==> config.mk <==
export PLATFORM = ihp-sg13g2
export DESIGN_NAME = pu_config_regs
export DESIGN_NICKNAME = d
export VERILOG_FILES = /design/src/rtl/pu_config_regs.sv
export SDC_FILE = /design/constraint.sdc
export NUM_CORES = 1
export LEC_CHECK = 0
export BUFFER_PORTS_ARGS = -buffer_cell sg13g2_buf_2
export CAP_MARGIN = 10
export CORE_MARGIN = 30
export CORE_UTILIZATION = 45
export CTS_CLUSTER_DIAMETER = 150
export DETAILED_ROUTE_END_ITERATION = 12
export PLACE_DENSITY = 0.72
export SLEW_MARGIN = 20
export SYNTH_ARGS = -nofsm -noshare
export SYNTH_HDL_FRONTEND = slang
export SYNTH_SLANG_ARGS = --single-unit
==> constraint.sdc <==
create_clock -name s00_axi_aclk -period 1.3 [get_ports s00_axi_aclk]
set_input_delay 0.13 -clock s00_axi_aclk [delete_from_list [all_inputs] [get_ports s00_axi_aclk]]
set_output_delay 0.13 -clock s00_axi_aclk [all_outputs]
set_load 0.005 [all_outputs]
==> src/rtl/pu_config_regs.sv <==
// AXI4-Lite register bank feeding the protection unit checker: CTRL, STATUS, VADDR and POLICY[].
// Optional macro PU_CFG_LOCK_EN adds a write-once LOCK register at 0x0C that freezes CTRL/POLICY.
module pu_config_regs #(
    parameter int C_S_AXI_DATA_WIDTH = 32,
    parameter int C_S_AXI_ADDR_WIDTH = 7,
    parameter int NUM_POLICY         = 4,
    parameter int ID_WIDTH           = 1
) (
    input  logic                                s00_axi_aclk,
    input  logic                                s00_axi_aresetn,
    input  logic [C_S_AXI_ADDR_WIDTH-1:0]       s00_axi_awaddr,
    input  logic [2:0]                          s00_axi_awprot,
    input  logic                                s00_axi_awvalid,
    output logic                                s00_axi_awready,
    input  logic [C_S_AXI_DATA_WIDTH-1:0]       s00_axi_wdata,
    input  logic [C_S_AXI_DATA_WIDTH/8-1:0]     s00_axi_wstrb,
    input  logic                                s00_axi_wvalid,
    output logic                                s00_axi_wready,
    output logic [1:0]                          s00_axi_bresp,
    output logic                                s00_axi_bvalid,
    input  logic                                s00_axi_bready,
    input  logic [C_S_AXI_ADDR_WIDTH-1:0]       s00_axi_araddr,
    input  logic [2:0]                          s00_axi_arprot,
    input  logic                                s00_axi_arvalid,
    output logic                                s00_axi_arready,
    output logic [C_S_AXI_DATA_WIDTH-1:0]       s00_axi_rdata,
    output logic [1:0]                          s00_axi_rresp,
    output logic                                s00_axi_rvalid,
    input  logic                                s00_axi_rready,
    output logic [C_S_AXI_DATA_WIDTH-1:0]       ctrl_o,
    output logic [32*NUM_POLICY-1:0]            policy_o,
    input  logic                                viol_i,
    input  logic [31:0]                         viol_addr_i,
    input  logic [ID_WIDTH-1:0]                 viol_id_i,
    output logic                                irq_o
);

    localparam logic [1:0] RESP_OKAY   = 2'b00;
    localparam logic [1:0] RESP_SLVERR = 2'b10;

    typedef enum logic [2:0] {A_CTRL, A_STATUS, A_VADDR, A_LOCK, A_POLICY, A_BAD} reg_sel_e;
    typedef enum logic {W_IDLE, W_RESP} w_state_e;
    typedef enum logic {R_IDLE, R_DATA} r_state_e;

    // Word index is byte address [6:2]; the upper half of the map (0x40+) holds the policy words.
    function automatic reg_sel_e decode(input logic [4:0] word);
        reg_sel_e sel;
        sel = A_BAD;
        if (word[4]) begin
            if ({1'b0, word[3:0]} < 5'(NUM_POLICY)) sel = A_POLICY;
        end else begin
            case (word[3:0])
                4'h0:    sel = A_CTRL;
                4'h1:    sel = A_STATUS;
                4'h2:    sel = A_VADDR;
`ifdef PU_CFG_LOCK_EN
                4'h3:    sel = A_LOCK;
`endif
                default: sel = A_BAD;
            endcase
        end
        return sel;
    endfunction

    function automatic logic [31:0] apply_strb(input logic [31:0] cur, input logic [31:0] nxt,
                                               input logic [3:0] strb);
        logic [31:0] res;
        for (int b = 0; b < 4; b++) res[8*b +: 8] = strb[b] ? nxt[8*b +: 8] : cur[8*b +: 8];
        return res;
    endfunction

    function automatic logic [7:0] sat_inc(input logic [7:0] v);
        return (v == 8'hFF) ? v : v + 8'd1;
    endfunction

    w_state_e                        w_state;
    r_state_e                        r_state;
    logic                            aw_full, w_full;
    logic [C_S_AXI_ADDR_WIDTH-1:0]   awaddr_q;
    logic [31:0]                     wdata_q;
    logic [3:0]                      wstrb_q;
    logic                            aw_hs, w_hs, ar_hs, do_write, wr_err, status_clr;
    logic [C_S_AXI_ADDR_WIDTH-1:0]   wr_addr;
    logic [31:0]                     wr_data;
    logic [3:0]                      wr_strb;
    reg_sel_e                        wr_sel, rd_sel;
    logic [31:0]                     rd_data;
    logic [1:0]                      rd_resp;

    logic [31:0]                     ctrl_q;
    logic [31:0]                     policy_q [NUM_POLICY];
    logic                            viol_flag_q;
    logic [7:0]                      viol_cnt_q;
    logic [ID_WIDTH-1:0]             viol_id_q;
    logic [31:0]                     viol_addr_q;
    logic                            lock_q;
    logic                            unused_ok;

    assign aw_hs = s00_axi_awvalid & s00_axi_awready;
    assign w_hs  = s00_axi_wvalid & s00_axi_wready;
    assign ar_hs = s00_axi_arvalid & s00_axi_arready;

    // The commit uses whichever of the latched or live AW/W beats is present this cycle.
    assign wr_addr  = aw_full ? awaddr_q : s00_axi_awaddr;
    assign wr_data  = w_full ? wdata_q : s00_axi_wdata;
    assign wr_strb  = w_full ? wstrb_q : s00_axi_wstrb;
    assign do_write = (w_state == W_IDLE) && (aw_full || aw_hs) && (w_full || w_hs);
    assign wr_sel   = decode(wr_addr[6:2]);
    assign wr_err   = (wr_sel == A_BAD) || (lock_q && (wr_sel == A_CTRL || wr_sel == A_POLICY));
    assign status_clr = do_write && (wr_sel == A_STATUS) && wr_strb[0] && wr_data[0];

    assign unused_ok = ^{s00_axi_awprot, s00_axi_arprot, wr_addr[1:0], s00_axi_araddr[1:0]};

    always_ff @(posedge s00_axi_aclk or negedge s00_axi_aresetn) begin
        if (!s00_axi_aresetn) begin
            w_state         <= W_IDLE;
            aw_full         <= 1'b0;
            w_full          <= 1'b0;
            awaddr_q        <= '0;
            wdata_q         <= '0;
            wstrb_q         <= '0;
            s00_axi_awready <= 1'b0;
            s00_axi_wready  <= 1'b0;
            s00_axi_bvalid  <= 1'b0;
            s00_axi_bresp   <= RESP_OKAY;
        end else begin
            case (w_state)
                W_IDLE: begin
                    if (do_write) begin
                        aw_full         <= 1'b0;
                        w_full          <= 1'b0;
                        s00_axi_awready <= 1'b0;
                        s00_axi_wready  <= 1'b0;
                        s00_axi_bvalid  <= 1'b1;
                        s00_axi_bresp   <= wr_err ? RESP_SLVERR : RESP_OKAY;
                        w_state         <= W_RESP;
                    end else begin
                        if (aw_hs) begin
                            aw_full  <= 1'b1;
                            awaddr_q <= s00_axi_awaddr;
                        end
                        if (w_hs) begin
                            w_full  <= 1'b1;
                            wdata_q <= s00_axi_wdata;
                            wstrb_q <= s00_axi_wstrb;
                        end
                        s00_axi_awready <= !(aw_full || aw_hs);
                        s00_axi_wready  <= !(w_full || w_hs);
                    end
                end
                W_RESP: begin
                    if (s00_axi_bready) begin
                        s00_axi_bvalid  <= 1'b0;
                        s00_axi_awready <= 1'b1;
                        s00_axi_wready  <= 1'b1;
                        w_state         <= W_IDLE;
                    end
                end
                default: w_state <= W_IDLE;
            endcase
        end
    end

    always_ff @(posedge s00_axi_aclk or negedge s00_axi_aresetn) begin
        if (!s00_axi_aresetn) begin
            ctrl_q <= '0;
            for (int i = 0; i < NUM_POLICY; i++) policy_q[i] <= '0;
        end else if (do_write && !wr_err) begin
            if (wr_sel == A_CTRL) ctrl_q <= apply_strb(ctrl_q, wr_data, wr_strb);
            for (int i = 0; i < NUM_POLICY; i++) begin
                if (wr_sel == A_POLICY && wr_addr[5:2] == 4'(i))
                    policy_q[i] <= apply_strb(policy_q[i], wr_data, wr_strb);
            end
        end
    end

`ifdef PU_CFG_LOCK_EN
    always_ff @(posedge s00_axi_aclk or negedge s00_axi_aresetn) begin
        if (!s00_axi_aresetn) lock_q <= 1'b0;
        else if (do_write && wr_sel == A_LOCK && wr_strb[0] && wr_data[0]) lock_q <= 1'b1;
    end
`else
    assign lock_q = 1'b0;
`endif

    // A violation arriving with a W1C clear wins and restarts the capture at count 1.
    always_ff @(posedge s00_axi_aclk or negedge s00_axi_aresetn) begin
        if (!s00_axi_aresetn) begin
            viol_flag_q <= 1'b0;
            viol_cnt_q  <= '0;
            viol_id_q   <= '0;
            viol_addr_q <= '0;
            irq_o       <= 1'b0;
        end else begin
            if (viol_i) begin
                viol_cnt_q <= status_clr ? 8'd1 : sat_inc(viol_cnt_q);
                if (status_clr || !viol_flag_q) begin
                    viol_flag_q <= 1'b1;
                    viol_addr_q <= viol_addr_i;
                    viol_id_q   <= viol_id_i;
                end
            end else if (status_clr) begin
                viol_flag_q <= 1'b0;
                viol_cnt_q  <= '0;
                viol_id_q   <= '0;
            end
            irq_o <= viol_flag_q & ctrl_q[1];
        end
    end

    assign rd_sel = decode(s00_axi_araddr[6:2]);

    always_comb begin
        rd_data = '0;
        rd_resp = RESP_OKAY;
        case (rd_sel)
            A_CTRL:   rd_data = ctrl_q;
            A_STATUS: rd_data = {8'h00, 8'(viol_id_q), viol_cnt_q, 7'h00, viol_flag_q};
            A_VADDR:  rd_data = viol_addr_q;
            A_LOCK:   rd_data = {31'h0, lock_q};
            A_POLICY: begin
                for (int i = 0; i < NUM_POLICY; i++)
                    if (s00_axi_araddr[5:2] == 4'(i)) rd_data = policy_q[i];
            end
            default:  rd_resp = RESP_SLVERR;
        endcase
    end

    always_ff @(posedge s00_axi_aclk or negedge s00_axi_aresetn) begin
        if (!s00_axi_aresetn) begin
            r_state         <= R_IDLE;
            s00_axi_arready <= 1'b0;
            s00_axi_rvalid  <= 1'b0;
            s00_axi_rdata   <= '0;
            s00_axi_rresp   <= RESP_OKAY;
        end else begin
            case (r_state)
                R_IDLE: begin
                    if (ar_hs) begin
                        s00_axi_rdata   <= rd_data;
                        s00_axi_rresp   <= rd_resp;
                        s00_axi_rvalid  <= 1'b1;
                        s00_axi_arready <= 1'b0;
                        r_state         <= R_DATA;
                    end else begin
                        s00_axi_arready <= 1'b1;
                    end
                end
                R_DATA: begin
                    if (s00_axi_rready) begin
                        s00_axi_rvalid  <= 1'b0;
                        s00_axi_arready <= 1'b1;
                        r_state         <= R_IDLE;
                    end
                end
                default: r_state <= R_IDLE;
            endcase
        end
    end

    assign ctrl_o = ctrl_q;
    for (genvar g = 0; g < NUM_POLICY; g++) begin : g_policy
        assign policy_o[32*g +: 32] = policy_q[g];
    end

endmodule

==> reports/metrics.cfg, run 1 <==
[routing]
routed_via_density=6.49
vias=9916
drc=0
firstDrtPassIters=4
drt_iter0_drc=609
wirelength_mm=63.0
ant_nets=0
drt-wirelength-per-cell_um=41.2

[sta]
hold_viol=0
finalCritPeriodShare_pct=112
setup_ws_ps=-161
finalSetupViolations=229
finClkSkew_ps=7.75
finalCriticalPeriod_ps=1460
fmax_mhz=685
slew_headroom_pct=86.6
worstMarginPinSlew_ps=335
hold_slack_ps=29.4
maxSlewViolCount=0
drv_fanout=0
rsz0062_at_grt=true

[critical_path]
worst-setup-path-type=register to register
rr_endpoint=viol_addr_q[26]
ff2ff_path_depth=9
regToRegStartpoint=aw_full
critical_path.max_fanout=6
reg2reg_slack_ps=-160
cp_data_required_time_ps=1480
critPathLaunchType=register
cp-end-kind=register
crit_arrival_ps=1640

[global_routing]
antenna_found_initial=0
grt_usage_pct=9.46
grt_pass1_vias=10500
grt_max_degree=9
grt_overflow=0
grt_pass1_wl_mm=89.0

[power_and_ir_drop]
peakVddDrop_v=0.0108
powerDensity_mw_per_mm2=905
finalPower_mw=28.2
p_leak_nw=1650

[logic_synthesis]
postSynthCellCount=1013
ys_types=35
yosysWarnings=1
yosysSeqAreaShare_pct=58.6
netlist_area_mm2=0.0240
synth_seq_cells=287
synth_area_per_cell_um2=23.7

[clocking]
clkTransAtPathRegs_ps=30
insertion_delay_ps=300
cts_root_buf=buf_8
cts_tree=done
h-tree-depth=3
clk_path_buf_depth=3
cts.sinks=287
cts_buffers=45

[cells_and_area]
mostFrequentLayoutCell=buf_2
postLayoutCellArea_mm2=0.0312
finish.utilization_pct=58.7
layout_common_cells=332 x buf_2, 311 x mux2_1, 286 x dfrbpq_1
insertedDiodeCount=0
nets=1623
area_delta_synth_final_pct=30.0
drive_gt1_share_pct=31.1

[floorplan]
io_pins=299
initial_core_util_pct=45.2
die_w_um=291
rows=61
die_area_mm2=0.0846
core_mm2=0.0531
num_tap_cells=0
fp.dieH_um=291

[placement]
placed_cell_area_mm2=0.0281
gp_congestion=0.577
post-dp-hpwl_mm=50.3
portBuffers=286

[outcome]
status=complete, but fails checks
failed_checks=negative setup slack

[min_path]
hold_class=input pin to register
hp-start=s00_axi_wstrb[2]
holdPathEnd=wstrb_q[2]
hold-path-cell-count=2

[run]
cap_violations=0

==> kinds of logic after synthesis <==
kind of cell    Yosys count  synth area share (%)
compound gates          149                  7.35
buf+inv                 114                  4.42
flops                   287                  58.6
mux                     312                  23.7
other cells               1                0.0302
simple gates            150                  5.95
==> area by class of cell <==
type,instances,area (um2)
Fill cell,2588,21900
Timing Repair Buffer,549,5960
Multi-Input combinational cell,611,8970
Clock inverter,1,5.44
Sequential cell,287,14100
Tie cell,2,14.5
Clock buffer,49,2030
Inverter,30,163
==> layer usage <==
layer | up-vias | wire length, um | GRT usage (%)
Metal1 | 4941 | - | -
Metal2 | 4749 | 33700 | 23.5
Metal3 | 224 | 27800 | 15.1
Metal4 | 2 | 1540 | 0.171
Metal5 | - | 26 | 0
==> stage by stage <==
stage | TNS [ps] | worst slack (ps) | instances
5_1_grt | -43680 | -249 | 1529
4_1_cts | -19480 | -162 | 1508
3_5_place_dp | -13810 | -253 | 1423
2_1_floorplan | 0 | 15.7 | 1014
6_report | -27520 | -161 | 1529
3_3_place_gp | -11110 | -227 | 1421
==> report_power, final <==
part | total (mW) | switching (mW) | internal (mW)
clock | 7.53 | 2.57 | 4.96
sequential | 15.7 | 0.881 | 14.8
combinational | 5.00 | 2.31 | 2.69
total | 28.2 | 5.76 | 22.5
==> how the worst max path moves through the flow <==
stage	startpoint	to	slack (ps)	cells past startpoint
global placement	aw_full	viol_addr_q[3]	-230	8
finish	aw_full	viol_addr_q[26]	-160	9
detailed placement	aw_full	viol_addr_q[4]	-250	8
global route	aw_full	viol_addr_q[31]	-250	9
floorplan	aw_full	viol_addr_q[10]	20	9
CTS	aw_full	viol_addr_q[15]	-160	9
==> Yosys cell counts <==
| library cell | instances | area, um2 |
|---|---|---|
| nor4_2 | 6 | 131 |
| buf_4 | 20 | 290 |
| nand3_1 | 6 | 54.4 |
| nor2b_1 | 10 | 90.7 |
| nor2_1 | 17 | 123 |
| nor3_1 | 9 | 81.6 |
| nand3b_1 | 3 | 38.1 |
| buf_16 | 2 | 90.7 |
| or2_1 | 3 | 27.2 |
| o21ai_1 | 20 | 181 |
| a21oi_1 | 14 | 127 |
| nor2_2 | 1 | 10.9 |
| and2_1 | 17 | 154 |
| dfrbpq_1 | 287 | 14100 |
| nand4_1 | 2 | 21.8 |
| mux4_1 | 1 | 38.1 |
| nand2_2 | 3 | 32.7 |
| and2_2 | 1 | 10.9 |
| a22oi_1 | 45 | 488 |
| or4_1 | 1 | 14.5 |
| buf_1 | 50 | 363 |
| mux2_1 | 311 | 5640 |
| nand2b_2 | 1 | 14.5 |
| a221oi_1 | 43 | 624 |
| nand2_1 | 45 | 327 |
| and4_1 | 1 | 14.5 |
| inv_1 | 30 | 163 |
| nand2b_1 | 7 | 63.5 |
| a21o_1 | 27 | 343 |
| and3_1 | 12 | 152 |
| buf_2 | 9 | 81.6 |
| tielo | 1 | 7.26 |
| buf_8 | 3 | 70.8 |
| nor4_1 | 3 | 32.7 |
| nor3_2 | 2 | 32.7 |
==> critical path: stages, from the launching register on <==
cell and delay (ps):
dfrbpq_2 230, buf_8 90, a21oi_2 30, nor3_2 110, nand4_1 260, buf_4 150, a21oi_2 90, buf_8 130
buf_16 90, mux2_1 150
==> what timing repair did <==
action                     CTS  global route
setup buffers                9             5
resized for setup           30            13
hold endpoints to repair    26            16
pin swaps                    8             6
hold buffers                26            16
setup endpoints to repair  198           227
gates cloned                 0             0
==> flip-flops by register name, indices dropped and copies added (netlist names), 4 cells and up <==
register,count
ctrl_o,32
wdata_q,32
viol_cnt_q,8
s00_axi_rdata,32
policy_o,128
awaddr_q,5
viol_addr_q,32
wstrb_q,4
No activity file was read; power rests on OpenSTA's default activity.
==> run 2: changes to the inputs <==
==> constraint.sdc (replaced) <==
create_clock -name s00_axi_aclk -period 1.3 [get_ports s00_axi_aclk]
set_input_delay 0.26 -clock s00_axi_aclk [delete_from_list [all_inputs] [get_ports s00_axi_aclk]]
set_output_delay 0.26 -clock s00_axi_aclk [all_outputs]
set_load 0.005 [all_outputs]
==> reports/metrics.cfg, run 2 (same netlist as run 1, synthesis figures left out) <==
[cells_and_area]
nFillCells=2595
largest_reg_flops=128
nets=1594
layout_common_cells=319 x buf_2, 311 x mux2_1, 285 x dfrbpq_1
drive_gt1_share_pct=32.5
area_delta_synth_final_pct=28.6
mostFrequentLayoutCell=buf_2
finish.utilization_pct=58.1
insertedDiodeCount=0

[sta]
fmax_mhz=692
fin_setup_tns_ps=-13150
finClkSkew_ps=12.6
hold_viol=0
finalCriticalPeriod_ps=1450
rsz0062_at_grt=true
worstMarginPinSlew_ps=328
drv_fanout=0
finalSetupViolations=185
maxSlewViolCount=0
hold_slack_ps=139
finalCritPeriodShare_pct=111
slew_headroom_pct=86.9
setup_ws_ps=-145

[critical_path]
ff2ff_path_depth=10
cp_data_required_time_ps=1480
critical_path.max_fanout=8
critPathLaunchType=register
reg2reg_slack_ps=-150
rr_endpoint=policy_o[126]
worst-setup-path-type=register to register
regToRegStartpoint=aw_full
cp-end-kind=register
crit_arrival_ps=1630

[global_routing]
grt_overflow=0
grt_max_degree=9
antenna_found_initial=0
grt_usage_pct=9.50
grt_pass1_vias=10427
grt_pass1_wl_mm=89.2

[routing]
drc=0
ant_nets=0
wirelength_mm=63.2
wl_metal3_mm=28.4
firstDrtPassIters=4
drt_iter0_drc=646
route.metal4.wl_mm=2.34
vias=9845
drt-wirelength-per-cell_um=42.1
drt-metal2-wl_mm=32.4
routed_via_density=6.56

[clocking]
clkTransAtPathRegs_ps=30
h-tree-depth=3
cts.sinks=287
cts_buffers=45
insertion_delay_ps=310
clk_path_buf_depth=3
cts_root_buf=buf_8
cts_tree=done
holdBufCountCts=0

[min_path]
hold-path-cell-count=2
holdPathEnd=viol_addr_q[7]
hold_class=input pin to register
hp-start=viol_addr_i[7]

[run]
cap_violations=0

[outcome]
failed_checks=negative setup slack
status=complete, but fails checks

[floorplan]
die_area_mm2=0.0846
initial_core_util_pct=45.2
die_w_um=291
fp.dieH_um=291
core_mm2=0.0531
io_pins=299
num_tap_cells=0
rows=61

[power_and_ir_drop]
finalPower_mw=28.2
p_leak_nw=1660
powerDensity_mw_per_mm2=914
peakVddDrop_v=0.0366

[placement]
place_ws_ps=-334
gp_congestion=0.591
portBuffers=286
post-dp-hpwl_mm=51.3

[run 2: changes by cell type in the layout (fill, tap and decap cells not counted), sizes merged]
cell         previous run  this run
buf                   556       569
dlygate4sd3            42         0
[run 2: metal layers]
metal	up-vias	global-route usage (%)	part of all wire, %
Metal3	235	15.4	45
Metal5	-	0	0
Metal2	4725	23.1	51
Metal4	0	0.383	3.7
Metal1	4885	-	-
[run 2: critical path: stages (launching register included)]
cell      delay [ps]
dfrbpq_2         210
buf_8             90
buf_8             70
and2_2           100
nand3_1          130
buf_1            100
a22oi_1          110
buf_4            150
nand2b_1         100
buf_8            120
mux2_1           140
[run 2: layout make-up]
| cell class | count | area, um2 | area share (%) |
|---|---|---|---|
| inverter | 30 | 163 | 0.529 |
| multi-input combinational | 611 | 8980 | 29.1 |
| clock inverter | 1 | 5.44 | 0.0176 |
| timing repair buffer | 520 | 5610 | 18.2 |
| clock buffer | 49 | 2030 | 6.57 |
| tie | 2 | 14.5 | 0.0470 |
| sequential | 287 | 14100 | 45.6 |
[run 2: through the flow]
stage | instances | area [um2]
floorplan | 1014 | 24100
global placement | 1434 | 28200
detailed placement | 1434 | 28200
CTS | 1499 | 30700
global route | 1500 | 30900
finish | 1500 | 30900
[run 2: power by group]
group / internal [mW] / switching (mW)
clock: 4.96 / 2.59
sequential: 14.8 / 0.901
combinational: 2.63 / 2.32
[run 2: what timing repair did]
action                     4_1_cts  5_1_grt
resized for setup               51       14
setup endpoints to repair      193      211
pin swaps                       10        4
setup buffers                   16        3
cloned                           0        0
[run 2: worst max-delay path by stage]
stage                     slack (ps)  cells past startpoint            from              end
final                           -150                     10         aw_full    policy_o[126]
after global routing            -220                      9         aw_full  viol_addr_q[20]
after CTS                       -120                      9         aw_full  viol_addr_q[19]
after detailed placement        -330                      8  s00_axi_wvalid       ctrl_o[15]
after global placement          -300                      8  s00_axi_wvalid       ctrl_o[12]
after floorplan                    4                      8  s00_axi_wvalid     policy_o[88]
==> run 3: changes to the inputs <==
ABC_AREA = 1   (was default)
PLACE_DENSITY = 0.71   (was 0.72)
SKIP_CTS_REPAIR_TIMING = 1   (was default)
==> reports/metrics.cfg, run 3 <==
[critical_path]
regToRegStartpoint=aw_full
reg2reg_slack_ps=-90
ff2ff_path_depth=13
rr_endpoint=ctrl_o[12]
cp_data_required_time_ps=1490
critPathLaunchType=register
crit_arrival_ps=1570
cp-end-kind=register
worst-setup-path-type=register to register
critical_path.max_fanout=8

[clocking]
insertion_delay_ps=310
clkTransAtPathRegs_ps=30
clk_path_buf_depth=3
cts_root_buf=buf_8
cts_buffers=45
cts_tree=done
cts.sinks=287
h-tree-depth=3

[routing]
wirelength_mm=72.8
route.metal4.wl_mm=2.48
drt_iter0_drc=831
vias=13841
wl_metal3_mm=34.9
drc=0
ant_nets=0
firstDrtPassIters=4
drt-metal2-wl_mm=35.4
routed_via_density=6.03
drt-wirelength-per-cell_um=31.7

[sta]
fin_setup_tns_ps=-7330
slew_headroom_pct=84.0
rsz0062_at_grt=true
hold_slack_ps=104
finalCritPeriodShare_pct=107
finalSetupViolations=168
finClkSkew_ps=8.42
maxSlewViolCount=0
finalCriticalPeriod_ps=1390
setup_ws_ps=-88.6
drv_fanout=0
fmax_mhz=720
hold_viol=0
worstMarginPinSlew_ps=401

[global_routing]
grt_max_degree=9
grt_overflow=0
grt_usage_pct=9.89
grt_pass1_vias=14077
antenna_found_initial=0
grt_pass1_wl_mm=105

[floorplan]
num_tap_cells=0
rows=64
die_area_mm2=0.0925
die_w_um=304
fp.dieH_um=304
core_mm2=0.0590
initial_core_util_pct=45.5
io_pins=299

[logic_synthesis]
ys_types=32
yosys-top-cells-area=dfrbpq_1 52%, nand2_1 15%, nand4_1 6.1%, nand3_1 3.9%, nand2_2 3.6%
postSynthCellCount=1718
yosysSeqAreaShare_pct=52.4
synth_area_per_cell_um2=15.6
synth_top_area_share_pct=52.4
netlist_area_mm2=0.0268
synth.largest_area_cell=dfrbpq_1
yosysWarnings=1
yosysMostFrequentCell=nand2_1
synth_seq_cells=287
ys.flop_type=dfrbpq_1
synth_common_cells=561 x nand2_1, 287 x dfrbpq_1, 151 x nand4_1

[power_and_ir_drop]
peakVddDrop_v=0.0404
powerDensity_mw_per_mm2=928
swShare_pct=25.0
p_leak_nw=1790
pwr-share-seq_pct=52.4
combPwrFrac_pct=24.0
power_frac_clock_pct=23.6
intPower_mw=24.1
p_switching_mw=8.02

[cells_and_area]
finish.utilization_pct=58.7
layout_common_cells=506 x nand2_1, 370 x buf_2, 286 x dfrbpq_1
mostFrequentLayoutCell=nand2_1
seqCellArea_mm2=0.0141
drive_gt1_share_pct=30.7
insertedDiodeCount=0
nFillCells=3134
multi_input_area_mm2=0.0107
area_delta_synth_final_pct=29.0
nets=2390
largest_reg_flops=128
postLayoutCellArea_mm2=0.0346

[min_path]
hp-start=s00_axi_rready
holdPathEnd=s00_axi_rvalid
hold_class=input pin to register
hold-path-cell-count=2

[placement]
post-dp-hpwl_mm=60.2
portBuffers=286
gp_congestion=0.557
placed_cell_area_mm2=0.0318

[run]
cap_violations=0

[outcome]
status=complete, but fails checks
failed_checks=negative setup slack

## run 3: cell types whose count changed in the layout (fill, tap and decap cells not counted), moves of 61 or more
| cell | delta |
|---|---|
| mux2_1 | -306 |
| nand2_1 | +472 |
| a21oi_1 | +61 |
| o21ai_1 | +73 |
| nand4_1 | +149 |
| nand2_2 | +129 |
| nand3_1 | +110 |
## run 3: stage by stage
step                instances  total power, mW  setup slack [ps]
floorplan                1719             20.3              83.3
global placement         2232             23.9              -162
detailed placement       2233             24.1              -207
CTS                      2283             31.7              -202
global route             2296             33.4              -205
finish                   2296             32.2             -88.6
## run 3: worst max-delay path by stage
stage	from	endpoint	slack [ps]	cells after the start
detailed placement	s00_axi_awaddr[6]	policy_o[40]	-210	9
CTS	aw_full	policy_o[40]	-200	10
global route	aw_full	policy_o[4]	-210	9
finish	aw_full	ctrl_o[12]	-90	13
global placement	s00_axi_awaddr[6]	policy_o[45]	-160	9
floorplan	s00_axi_awaddr[6]	ctrl_o[1]	80	10
## run 3: cell families after synthesis
logic type	count (synthesis)	synth area share [%]
compound gates	183	6.44
buf+inv	219	8.51
simple gates	1022	32.2
mux	5	0.338
xor+xnor	1	0.0541
flops	287	52.4
other cells	1	0.0270
## run 3: power groups by stage
| stage | clock network (mW) | registers, mW | logic (mW) |
|---|---|---|---|
| floorplan | 0 | 16.6 | 3.70 |
| global placement | 0 | 16.8 | 7.06 |
| detailed placement | 0 | 16.9 | 7.22 |
| CTS | 7.61 | 16.8 | 7.28 |
| global route | 7.91 | 17.0 | 8.47 |
| finish | 7.59 | 16.8 | 7.72 |
## run 3: final cells by class
type                            count  area share, %
Sequential cell                   287           40.6
Clock inverter                      1         0.0157
Tie cell                            2         0.0419
Clock buffer                       49           5.85
Inverter                           78           1.27
Timing Repair Buffer              668           21.3
Multi-Input combinational cell   1211           30.9
## run 3: metal layers
layer | global-route usage, % | up-vias | share of wire, %
Metal4 | 0.266 | 2 | 3.4
Metal5 | 0 | - | 0.0027
Metal1 | - | 7101 | -
Metal2 | 22.5 | 6431 | 49
Metal3 | 17.3 | 307 | 48
## run 3: worst max-delay path: stages (launching register included)
cell and delay, ps:
dfrbpq_2 240, inv_4 40, nand2_1 40, nand2_2 60, nand2_2 50, nand2_2 70
buf_8 90, nor3_2 130, buf_8 110, buf_8 70, nor2b_1 140, buf_8 130
nand2_2 50, nand2_2 40
